[src/rtl/conv_pkg.sv]
// Shared types and defaults for the converter config-link transmitter.
// Holds the FSM encoding and small elaboration-time helpers.
package conv_pkg;

    typedef enum logic [2:0] {
        ST_IDLE  = 3'd0,
        ST_RD    = 3'd1,
        ST_LAT   = 3'd2,
        ST_SHIFT = 3'd3,
        ST_GAP   = 3'd4,
        ST_FIN   = 3'd5
    } state_e;

    localparam int CONV_WORDS   = 4;
    localparam int DEF_BIT_DIV  = 24;
    localparam int DEF_GAP_BITS = 2;

    // Counter width able to hold 0..n-1, never narrower than one bit.
    function automatic int cnt_w(input int n);
        return (n > 1) ? $clog2(n) : 1;
    endfunction

    function automatic int frame_cycles(input int words,
                                        input int bit_div,
                                        input int gap_bits);
        return words * (2 + 32 * bit_div + gap_bits * 2 * bit_div) + 1;
    endfunction

endpackage

[src/rtl/conv_bit_timer.sv]
// Half-bit tick generator: pulses tick_o once every BIT_DIV cycles
// while clr_i is low, restarting from zero whenever clr_i is high.
module conv_bit_timer
    import conv_pkg::*;
#(
    parameter int BIT_DIV = DEF_BIT_DIV
) (
    input  logic CLOCK,
    input  logic RESET,
    input  logic clr_i,
    output logic tick_o
);

    localparam int          W    = cnt_w(BIT_DIV);
    localparam logic [W-1:0] LAST = W'(BIT_DIV - 1);

    logic [W-1:0] cnt_q;
    logic [W-1:0] cnt_d;

    always_comb begin
        tick_o = (cnt_q == LAST);
        cnt_d  = cnt_q + 1'b1;
        if (clr_i || tick_o) begin
            cnt_d = '0;
        end
    end

    always_ff @(posedge CLOCK or negedge RESET) begin
        if (!RESET) begin
            cnt_q <= '0;
        end else begin
            cnt_q <= cnt_d;
        end
    end

endmodule

[src/rtl/conv_cfg_tx.sv]
// Reads register words through the 1-cycle read port and shifts each
// one MSB-first onto the SCK/SDA/OE config link, once per START.
module conv_cfg_tx
    import conv_pkg::*;
#(
    parameter int NUM_WORDS = CONV_WORDS,
    parameter int BIT_DIV   = DEF_BIT_DIV,
    parameter int GAP_BITS  = DEF_GAP_BITS
) (
    input  logic        CLOCK,
    input  logic        RESET,
    input  logic        START,
    input  logic        ABORT,
    output logic        RE_B,
    output logic [1:0]  ADD_B,
    input  logic [15:0] DAT_B,
    output logic        CFG_SCK,
    output logic        CFG_SDA,
    output logic        CFG_OE,
    output logic        BUSY,
    output logic        DONE
);

    localparam int           GW       = cnt_w(2 * GAP_BITS);
    localparam logic [GW-1:0] GAP_LAST = GW'(2 * GAP_BITS - 1);
    localparam logic [1:0]   IDX_LAST = 2'(NUM_WORDS - 1);

    state_e         state_q, state_d;
    logic [1:0]     idx_q, idx_d;
    logic [15:0]    sr_q, sr_d;
    logic [3:0]     bit_q, bit_d;
    logic           half_q, half_d;
    logic [GW-1:0]  gap_q, gap_d;
    logic           word_end;
    logic           tick;
    logic           tmr_clr;

    assign tmr_clr = !((state_q == ST_SHIFT) || (state_q == ST_GAP));

    conv_bit_timer #(
        .BIT_DIV (BIT_DIV)
    ) u_timer (
        .CLOCK  (CLOCK),
        .RESET  (RESET),
        .clr_i  (tmr_clr),
        .tick_o (tick)
    );

    always_comb begin
        state_d  = state_q;
        idx_d    = idx_q;
        sr_d     = sr_q;
        bit_d    = bit_q;
        half_d   = half_q;
        gap_d    = gap_q;
        word_end = 1'b0;

        unique case (state_q)
            ST_IDLE: begin
                if (START) begin
                    state_d = ST_RD;
                    idx_d   = '0;
                end
            end
            ST_RD: begin
                state_d = ST_LAT;
            end
            ST_LAT: begin
                sr_d    = DAT_B;
                bit_d   = 4'd15;
                half_d  = 1'b0;
                state_d = ST_SHIFT;
            end
            ST_SHIFT: begin
                if (tick) begin
                    half_d = !half_q;
                    if (half_q) begin
                        if (bit_q == 4'd0) begin
                            gap_d = '0;
                            if (GAP_BITS == 0) begin
                                word_end = 1'b1;
                            end else begin
                                state_d = ST_GAP;
                            end
                        end else begin
                            bit_d = bit_q - 4'd1;
                            sr_d  = {sr_q[14:0], 1'b0};
                        end
                    end
                end
            end
            ST_GAP: begin
                if (tick) begin
                    if (gap_q == GAP_LAST) begin
                        word_end = 1'b1;
                    end else begin
                        gap_d = gap_q + 1'b1;
                    end
                end
            end
            ST_FIN: begin
                state_d = ST_IDLE;
            end
            default: begin
                state_d = ST_IDLE;
            end
        endcase

        if (word_end) begin
            if (idx_q == IDX_LAST) begin
                state_d = ST_FIN;
            end else begin
                idx_d   = idx_q + 2'd1;
                state_d = ST_RD;
            end
        end

        // Abort overrides any transition computed above, including START.
        if (ABORT) begin
            state_d = ST_IDLE;
            idx_d   = '0;
            bit_d   = '0;
            half_d  = 1'b0;
            gap_d   = '0;
        end
    end

    always_ff @(posedge CLOCK or negedge RESET) begin
        if (!RESET) begin
            state_q <= ST_IDLE;
            idx_q   <= '0;
            sr_q    <= '0;
            bit_q   <= '0;
            half_q  <= 1'b0;
            gap_q   <= '0;
        end else begin
            state_q <= state_d;
            idx_q   <= idx_d;
            sr_q    <= sr_d;
            bit_q   <= bit_d;
            half_q  <= half_d;
            gap_q   <= gap_d;
        end
    end

    // Outputs decode registered state only, so reset clears them at once.
    always_comb begin
        RE_B    = (state_q == ST_RD);
        ADD_B   = (state_q == ST_RD) ? idx_q : 2'b00;
        CFG_SCK = (state_q == ST_SHIFT) && half_q;
        CFG_SDA = (state_q == ST_SHIFT) && sr_q[15];
        CFG_OE  = (state_q == ST_SHIFT) || (state_q == ST_GAP);
        BUSY    = (state_q != ST_IDLE);
        DONE    = (state_q == ST_FIN);
    end

endmodule

[config.mk]
export PLATFORM = asap7
export DESIGN_NAME = conv_cfg_tx
export DESIGN_NICKNAME = d
export VERILOG_FILES = /design/src/rtl/conv_pkg.sv /design/src/rtl/conv_bit_timer.sv /design/src/rtl/conv_cfg_tx.sv
export SDC_FILE = /design/constraint.sdc
export NUM_CORES = 1
export LEC_CHECK = 0
export BUFFER_PORTS_ARGS = -buffer_cell BUFx4_ASAP7_75t_R
export CORE_MARGIN = 2
export CORE_UTILIZATION = 55
export CORNER = BC
export CTS_CLUSTER_SIZE = 12
export DETAILED_ROUTE_END_ITERATION = 10
export PLACE_DENSITY_LB_ADDON = 0.08
export SETUP_SLACK_MARGIN = 5.0
export SKIP_CTS_REPAIR_TIMING = 1
export SYNTH_ARGS = -nofsm -noshare
export SYNTH_HDL_FRONTEND = slang
export SYNTH_SLANG_ARGS = --single-unit
[constraint.sdc]
# times in ps, capacitances in fF
create_clock -name CLOCK -period 325 [get_ports CLOCK]
set_input_delay 32.5 -clock CLOCK [delete_from_list [all_inputs] [get_ports CLOCK]]
set_output_delay 32.5 -clock CLOCK [all_outputs]
set_load 1 [all_outputs]
# Yosys cells after proc, flatten, opt, wreduce, memory -nomap -nowiden
# Cells that the tools add are included.
[word_totals]
ff_bits = 33
inputBits = 20
wordCells = 87
[op_classes]
n_addsub = 4
n_eq_ne = 22
n_mux = 37
n_reduce_logical = 17
[ops]
columns = ["cell", "n"]
rows = [
  ["two-way mux 16 bit", 3],
  ["case mux 16 bit (2 select lines)", 1],
  ["two-way mux 2 bit", 12],
  ["two-way mux 3 bit", 7],
  ["inequality test 3 bit, second input constant", 6],
  ["two-way mux 4 bit", 4],
  ["case mux 3 bit (5 select lines)", 1],
  ["inequality test 4 bit, second input constant", 3],
  ["nonzero test 3 bit", 3],
  ["case mux 4 bit (2 select lines)", 1],
  ["AND reduction 4 bit", 2],
  ["== test 3 x 2 -> 1 bit, second input constant", 2],
  ["== test 3 bit, second input constant", 2],
  ["inequality test 2 bit, second input constant", 3],
  ["AND reduction 6 bit", 1],
  ["adder 5 x 1 -> 5 bit, second input constant", 1],
  ["== test 5 bit, second input constant", 1],
  ["two-way mux 1 bit", 5],
  ["two-way mux 5 bit", 1],
  ["AND reduction 5 bit", 1],
  ["adder 2 x 1 -> 2 bit, second input constant", 2],
  ["== test 2 bit, second input constant", 2],
  ["logical NOT 4 bit", 1],
  ["inequality test 4 x 3 -> 1 bit, second input constant", 1],
  ["other kinds (11)", 14],
]

# Depth between registers and ports, before layout
[logic_depth]
ltp_word = 7
depth_mapped = 7
depth_no_buf = 5

# Modules after synthesis
# From an unflattened synthesis, not the netlist that was laid out.
[unflattened]
hier_cells = 202
hier_area_um2 = 28.898
[modules_own_cells]
columns = ["module", "instances", "cells_per_inst", "area_each_um2", "seq_area_each_um2"]
rows = [
  ["conv_cfg_tx", 1, 179, 25.325, 10.614],
  ["conv_bit_timer", 1, 23, 3.572, 1.895],
]

# Worst setup path before layout
# OpenSTA, ideal clock, no wires.
[synth_path]
path_type = "register to register"
start = "register u_timer.cnt_q[0]"
end = "register sr_q[0]"
arrival_time_ps = 193.6
required_time_ps = 310.4
setup_slack_ps = 116.8
stages_incl_launch_ff = 7
cell_sequence = "DFFASRHQNx1 > OR3x2 > OR5x1 > AOI21x1 > BUFx6f > AND3x1 > AO21x2"
[synth_via]
elab_chain_len = 3
[synth_lines]
columns = ["item", "line", "source"]
rows = [
  ["start: declaration", "conv_bit_timer.sv:17", "logic [W-1:0] cnt_q;"],
  ["start signal: assignment", "conv_bit_timer.sv:32", "cnt_q <= cnt_d;"],
  ["== test 5 bit", "conv_bit_timer.sv:21", "tick_o = (cnt_q == LAST);"],
  ["inequality test 2 bit (no source line)", "n/a", ""],
  ["AND reduction 4 bit (no source line)", "n/a", ""],
  ["end signal: assignment", "conv_cfg_tx.sv:139", "sr_q <= sr_d;"],
  ["end: declaration", "conv_cfg_tx.sv:30", "logic [15:0] sr_q, sr_d;"],
]
# Every way passes these cells.
# A chain may end at the register's enable or synchronous reset.

# Worst setup path in the final report
[layout_path]
start = "register state_q[0]"
end = "output CFG_SDA"
[layout_via]
elab_chain_len = 2
[layout_lines]
columns = ["item", "line", "source"]
rows = [
  ["start: declaration", "conv_cfg_tx.sv:28", "state_e state_q, state_d;"],
  ["start signal: assignment", "conv_cfg_tx.sv:137", "state_q <= state_d;"],
  ["== test 3 x 2 -> 1 bit", "conv_cfg_tx.sv:151", "CFG_SDA = (state_q == ST_SHIFT) && sr_q[15];"],
  ["logical AND 1 bit", "conv_cfg_tx.sv:151", ""],
  ["end: declaration", "conv_cfg_tx.sv:18", "output logic CFG_SDA,"],
]
# Every way passes these cells.

==> impl_metrics.csv <==
group,metric,value,unit
routing,drt-pass1-iter-count,4,
synth,yosys.area_share.adder,0,%
sta,worst_pin_slew,91.06,ps
place,dp_hpwl,383.6,um
setup_path,worstSetupEndpointType,"output pin",
final_layout,final_area,33.88,um^2
clocking,cts_tree,"built",
place,gp_congestion,0.5754,
global_route,grt_use_m2,11.96,%
synth,yosys.cell_count.top_type,"DFFASRHQNx1",
final_layout,area_delta_synth_final,18.94,%
place,io_buffers,27,
synth,synthXorXnorAreaFrac,1.126,%
clocking,clk_latency,38,ps
min_path,holdCritPathClass,"input pin to asynchronous set/reset pin",
routing,antenna_left,0,
sta,timing.final.crit_share,85.05,%
setup_path,crit_family,"flip-flops",
floorplanning,core_area,50.04,um^2
setup_path,crit_path_max_incr_delay,68,ps
sta,drv_slew,0,
floorplanning,num_io_pins,28,
global_route,m4_usage,1.839,%
setup_path,crit_chain,"NOR2x1 -> NAND2x1 -> BUFx3 -> NOR2x1 -> BUFx4",
setup_path,regToRegSetupSlack,91,ps
synth,synthesis.area_per_instance,0.1454,um^2
setup_path,crit_top_cell,"NOR2x1",
sta,finalSetupTns,0,ps
clocking,clockBufferDepth,2,
setup_path,worstPathArrival,244,ps
synth,async_flop_share,100.0,%
setup_path,crit_slowest_cell,"DFFASRHQNx1",
setup_path,crit_buf_inv,2,
synth,synth_comb_area_leader,"compound AO/OA/AOI/OAI gates",
setup_path,r2r_cells,6,
synth,ys_ff_latch,33,
sta,hold_violations,0,
clocking,cts_root_buf,"BUFx2",
routing,routedWlPerCell,1.641,um
clocking,cts.sinks,33,
setup_path,worstSetupPathType,"flop to output pin",
place,postPlaceCellArea,33.13,um^2
sta,fmax,3618,MHz
global_route,grt_usage,5.121,%
floorplanning,die_y,11.20,um
global_route,grt_overflow_total,0,
final_layout,antenna_cells,0,
power,p_leak,16.41,nW
floorplanning,core.rowCount,26,
clocking,clk_pin_slew_worst_paths,24,ps
sta,slew_headroom,71.54,%
sta,post-route-min-period,276.4,ps
flow_run,cap_violations,0,
clocking,htreeDepth,2,
place,dp.cells,297,
power,powerDensity,16810,mW/mm^2
synth,synth_top_area_share,43.91,%
setup_path,crit_required,293,ps
sta,whs,8.385,ps
synth,synthTopCellsByArea,"DFFASRHQNx1 (44%), AOI21x1 (8.6%), OA211x2 (7.8%)",
power,ir_worst_vdd,3471,uV
floorplanning,die_area,125.4,um^2
routing,drc,0,
global_route,grt_first_pass_wirelength,847,um
synth,synthDistinctLibCells,30,
synth,syn_inst,196,
setup_path,r2r_end,"sr_q[15]$_DFFE_PN0P_",
setup_path,rr_startpoint,"state_q[0]$_DFFE_PN0P_",
synth,synth-main-ff-cell,"DFFASRHQNx1",
sta,rsz0062_at_grt,"false",
clocking,cts_buffers,5,
routing,num_vias,2004,
synth,synth_area,28.49,um^2
global_route,grt_pass1_vias,1799,
synth,synth_simple_gate_area_share,22.21,%
global_route,m3_usage,9.142,%
synth,yosysTopAreaCell,"DFFASRHQNx1",
final_layout,drive_gt1_share,29.13,%
setup_path,critPathLaunchType,"flop",
setup_path,crit_fanout,37,
sta,final.setup_skew,3.161,ps
synth,synth-compound-area-share,25.59,%
final_layout,layout.nets,273,
global_route,grt_max_degree,38,
routing,routed_via_density,6.549,
synth,ys_top_cells_by_count,"DFFASRHQNx1 (33), NAND2x1 (22), AOI21x1 (21)",
run_status,outcome,"completed",
final_layout,fin_cells,306,
floorplanning,initial_core_util,56.93,%
synth,ys_warn_count,1,
routing,route.final.wire_length,502,um
power,p_total,569.7,uW
routing,dr.first_iter.drc_count,55,
sta,setup_viol,0,
global_route,grt_most_used_layer,"M2",
floorplanning,die_x,11.20,um
synth,synth.yosys.seq_area_share,43.91,%
[layout make-up]
type | instances | area (um^2)
multi-input cells | 132 | 13.94
clock inverters | 1 | 0.07290
repair buffers | 30 | 3.003
flip-flops and latches | 33 | 12.51
tie cells | 33 | 1.443
inverters | 18 | 0.7873
fillers | 273 | 16.15
well taps | 52 | 1.516
clock buffers | 7 | 0.6124
[worst max-delay path by stage]
stage / startpoint / endpoint / depth (start not counted) / slack, ps
after floorplan: u_timer.cnt_q[0]$_DFF_PN0_ / sr_q[0]$_DFFE_PN0P_ / 6 / 117
after global placement: state_q[0]$_DFFE_PN0P_ / bit_q[2]$_DFFE_PN0P_ / 6 / 99
after detailed placement: state_q[0]$_DFFE_PN0P_ / bit_q[2]$_DFFE_PN0P_ / 6 / 93
after CTS: state_q[0]$_DFFE_PN0P_ / CFG_SDA / 5 / 56
after global routing: state_q[0]$_DFFE_PN0P_ / CFG_SDA / 5 / 38
final: state_q[0]$_DFFE_PN0P_ / CFG_SDA / 5 / 49
[placed cells by master (no fill, tap or decap), types with 3 or more instances in the layout]
| master | n |
|---|---|
| OAI22x1 | 3 |
| OA211x2 | 19 |
| AND2x2 | 5 |
| NAND2x1 | 22 |
| TIEHIx1 | 33 |
| OAI21x1 | 4 |
| OR4x1 | 6 |
| DFFASRHQNx1 | 33 |
| NOR2x1 | 9 |
| AND5x1 | 3 |
| INVx1 | 18 |
| OR5x1 | 3 |
| AO21x1 | 5 |
| OA21x2 | 4 |
| BUFx4 | 27 |
| AOI21x1 | 21 |
| BUFx2 | 7 |
| AND3x1 | 7 |
| OR3x1 | 7 |
[through the flow]
step | worst slack (ps) | utilization, %
finish | 48.60 | 67.72
global placement | 98.60 | 66.20
floorplan | 116.8 | -
global route | 38.15 | 67.72
detailed placement | 93.46 | 66.20
CTS | 56.24 | 67.57
[sequential cells by signal (all words and copies together) (netlist names)]
| register | count |
|---|---|
| state_q | 3 |
| idx_q | 2 |
| u_timer.cnt_q | 5 |
| sr_q | 16 |
| gap_q | 2 |
| half_q | 1 |
| bit_q | 4 |
[layer usage]
metal | routed length, um | part of all wire [%] | vias to the layer above
M1 | - | - | 777
M2 | 198 | 39 | 1085
M3 | 233 | 46 | 119
M4 | 47 | 9.4 | 23
M5 | 23 | 4.6 | 0
M6 | 0 | 0 | 0
M7 | 0 | 0 | -
[cell families (layout without fill, tap and decap cells)]
logic type,Yosys count,after routing
buf+inv,30,56
compound gates,62,62
simple gates,68,68
other cells,1,33
flops,33,33
xor+xnor,2,2
[power breakdown]
group          total [mW]  switching [mW]  internal (mW)  leakage (nW)
clock              0.0921          0.0521         0.0400         0.462
sequential          0.251          0.0514          0.199          3.71
combinational       0.227           0.118          0.108          12.2
total               0.570           0.222          0.348          16.4
(Power assumes the default switching activity.)
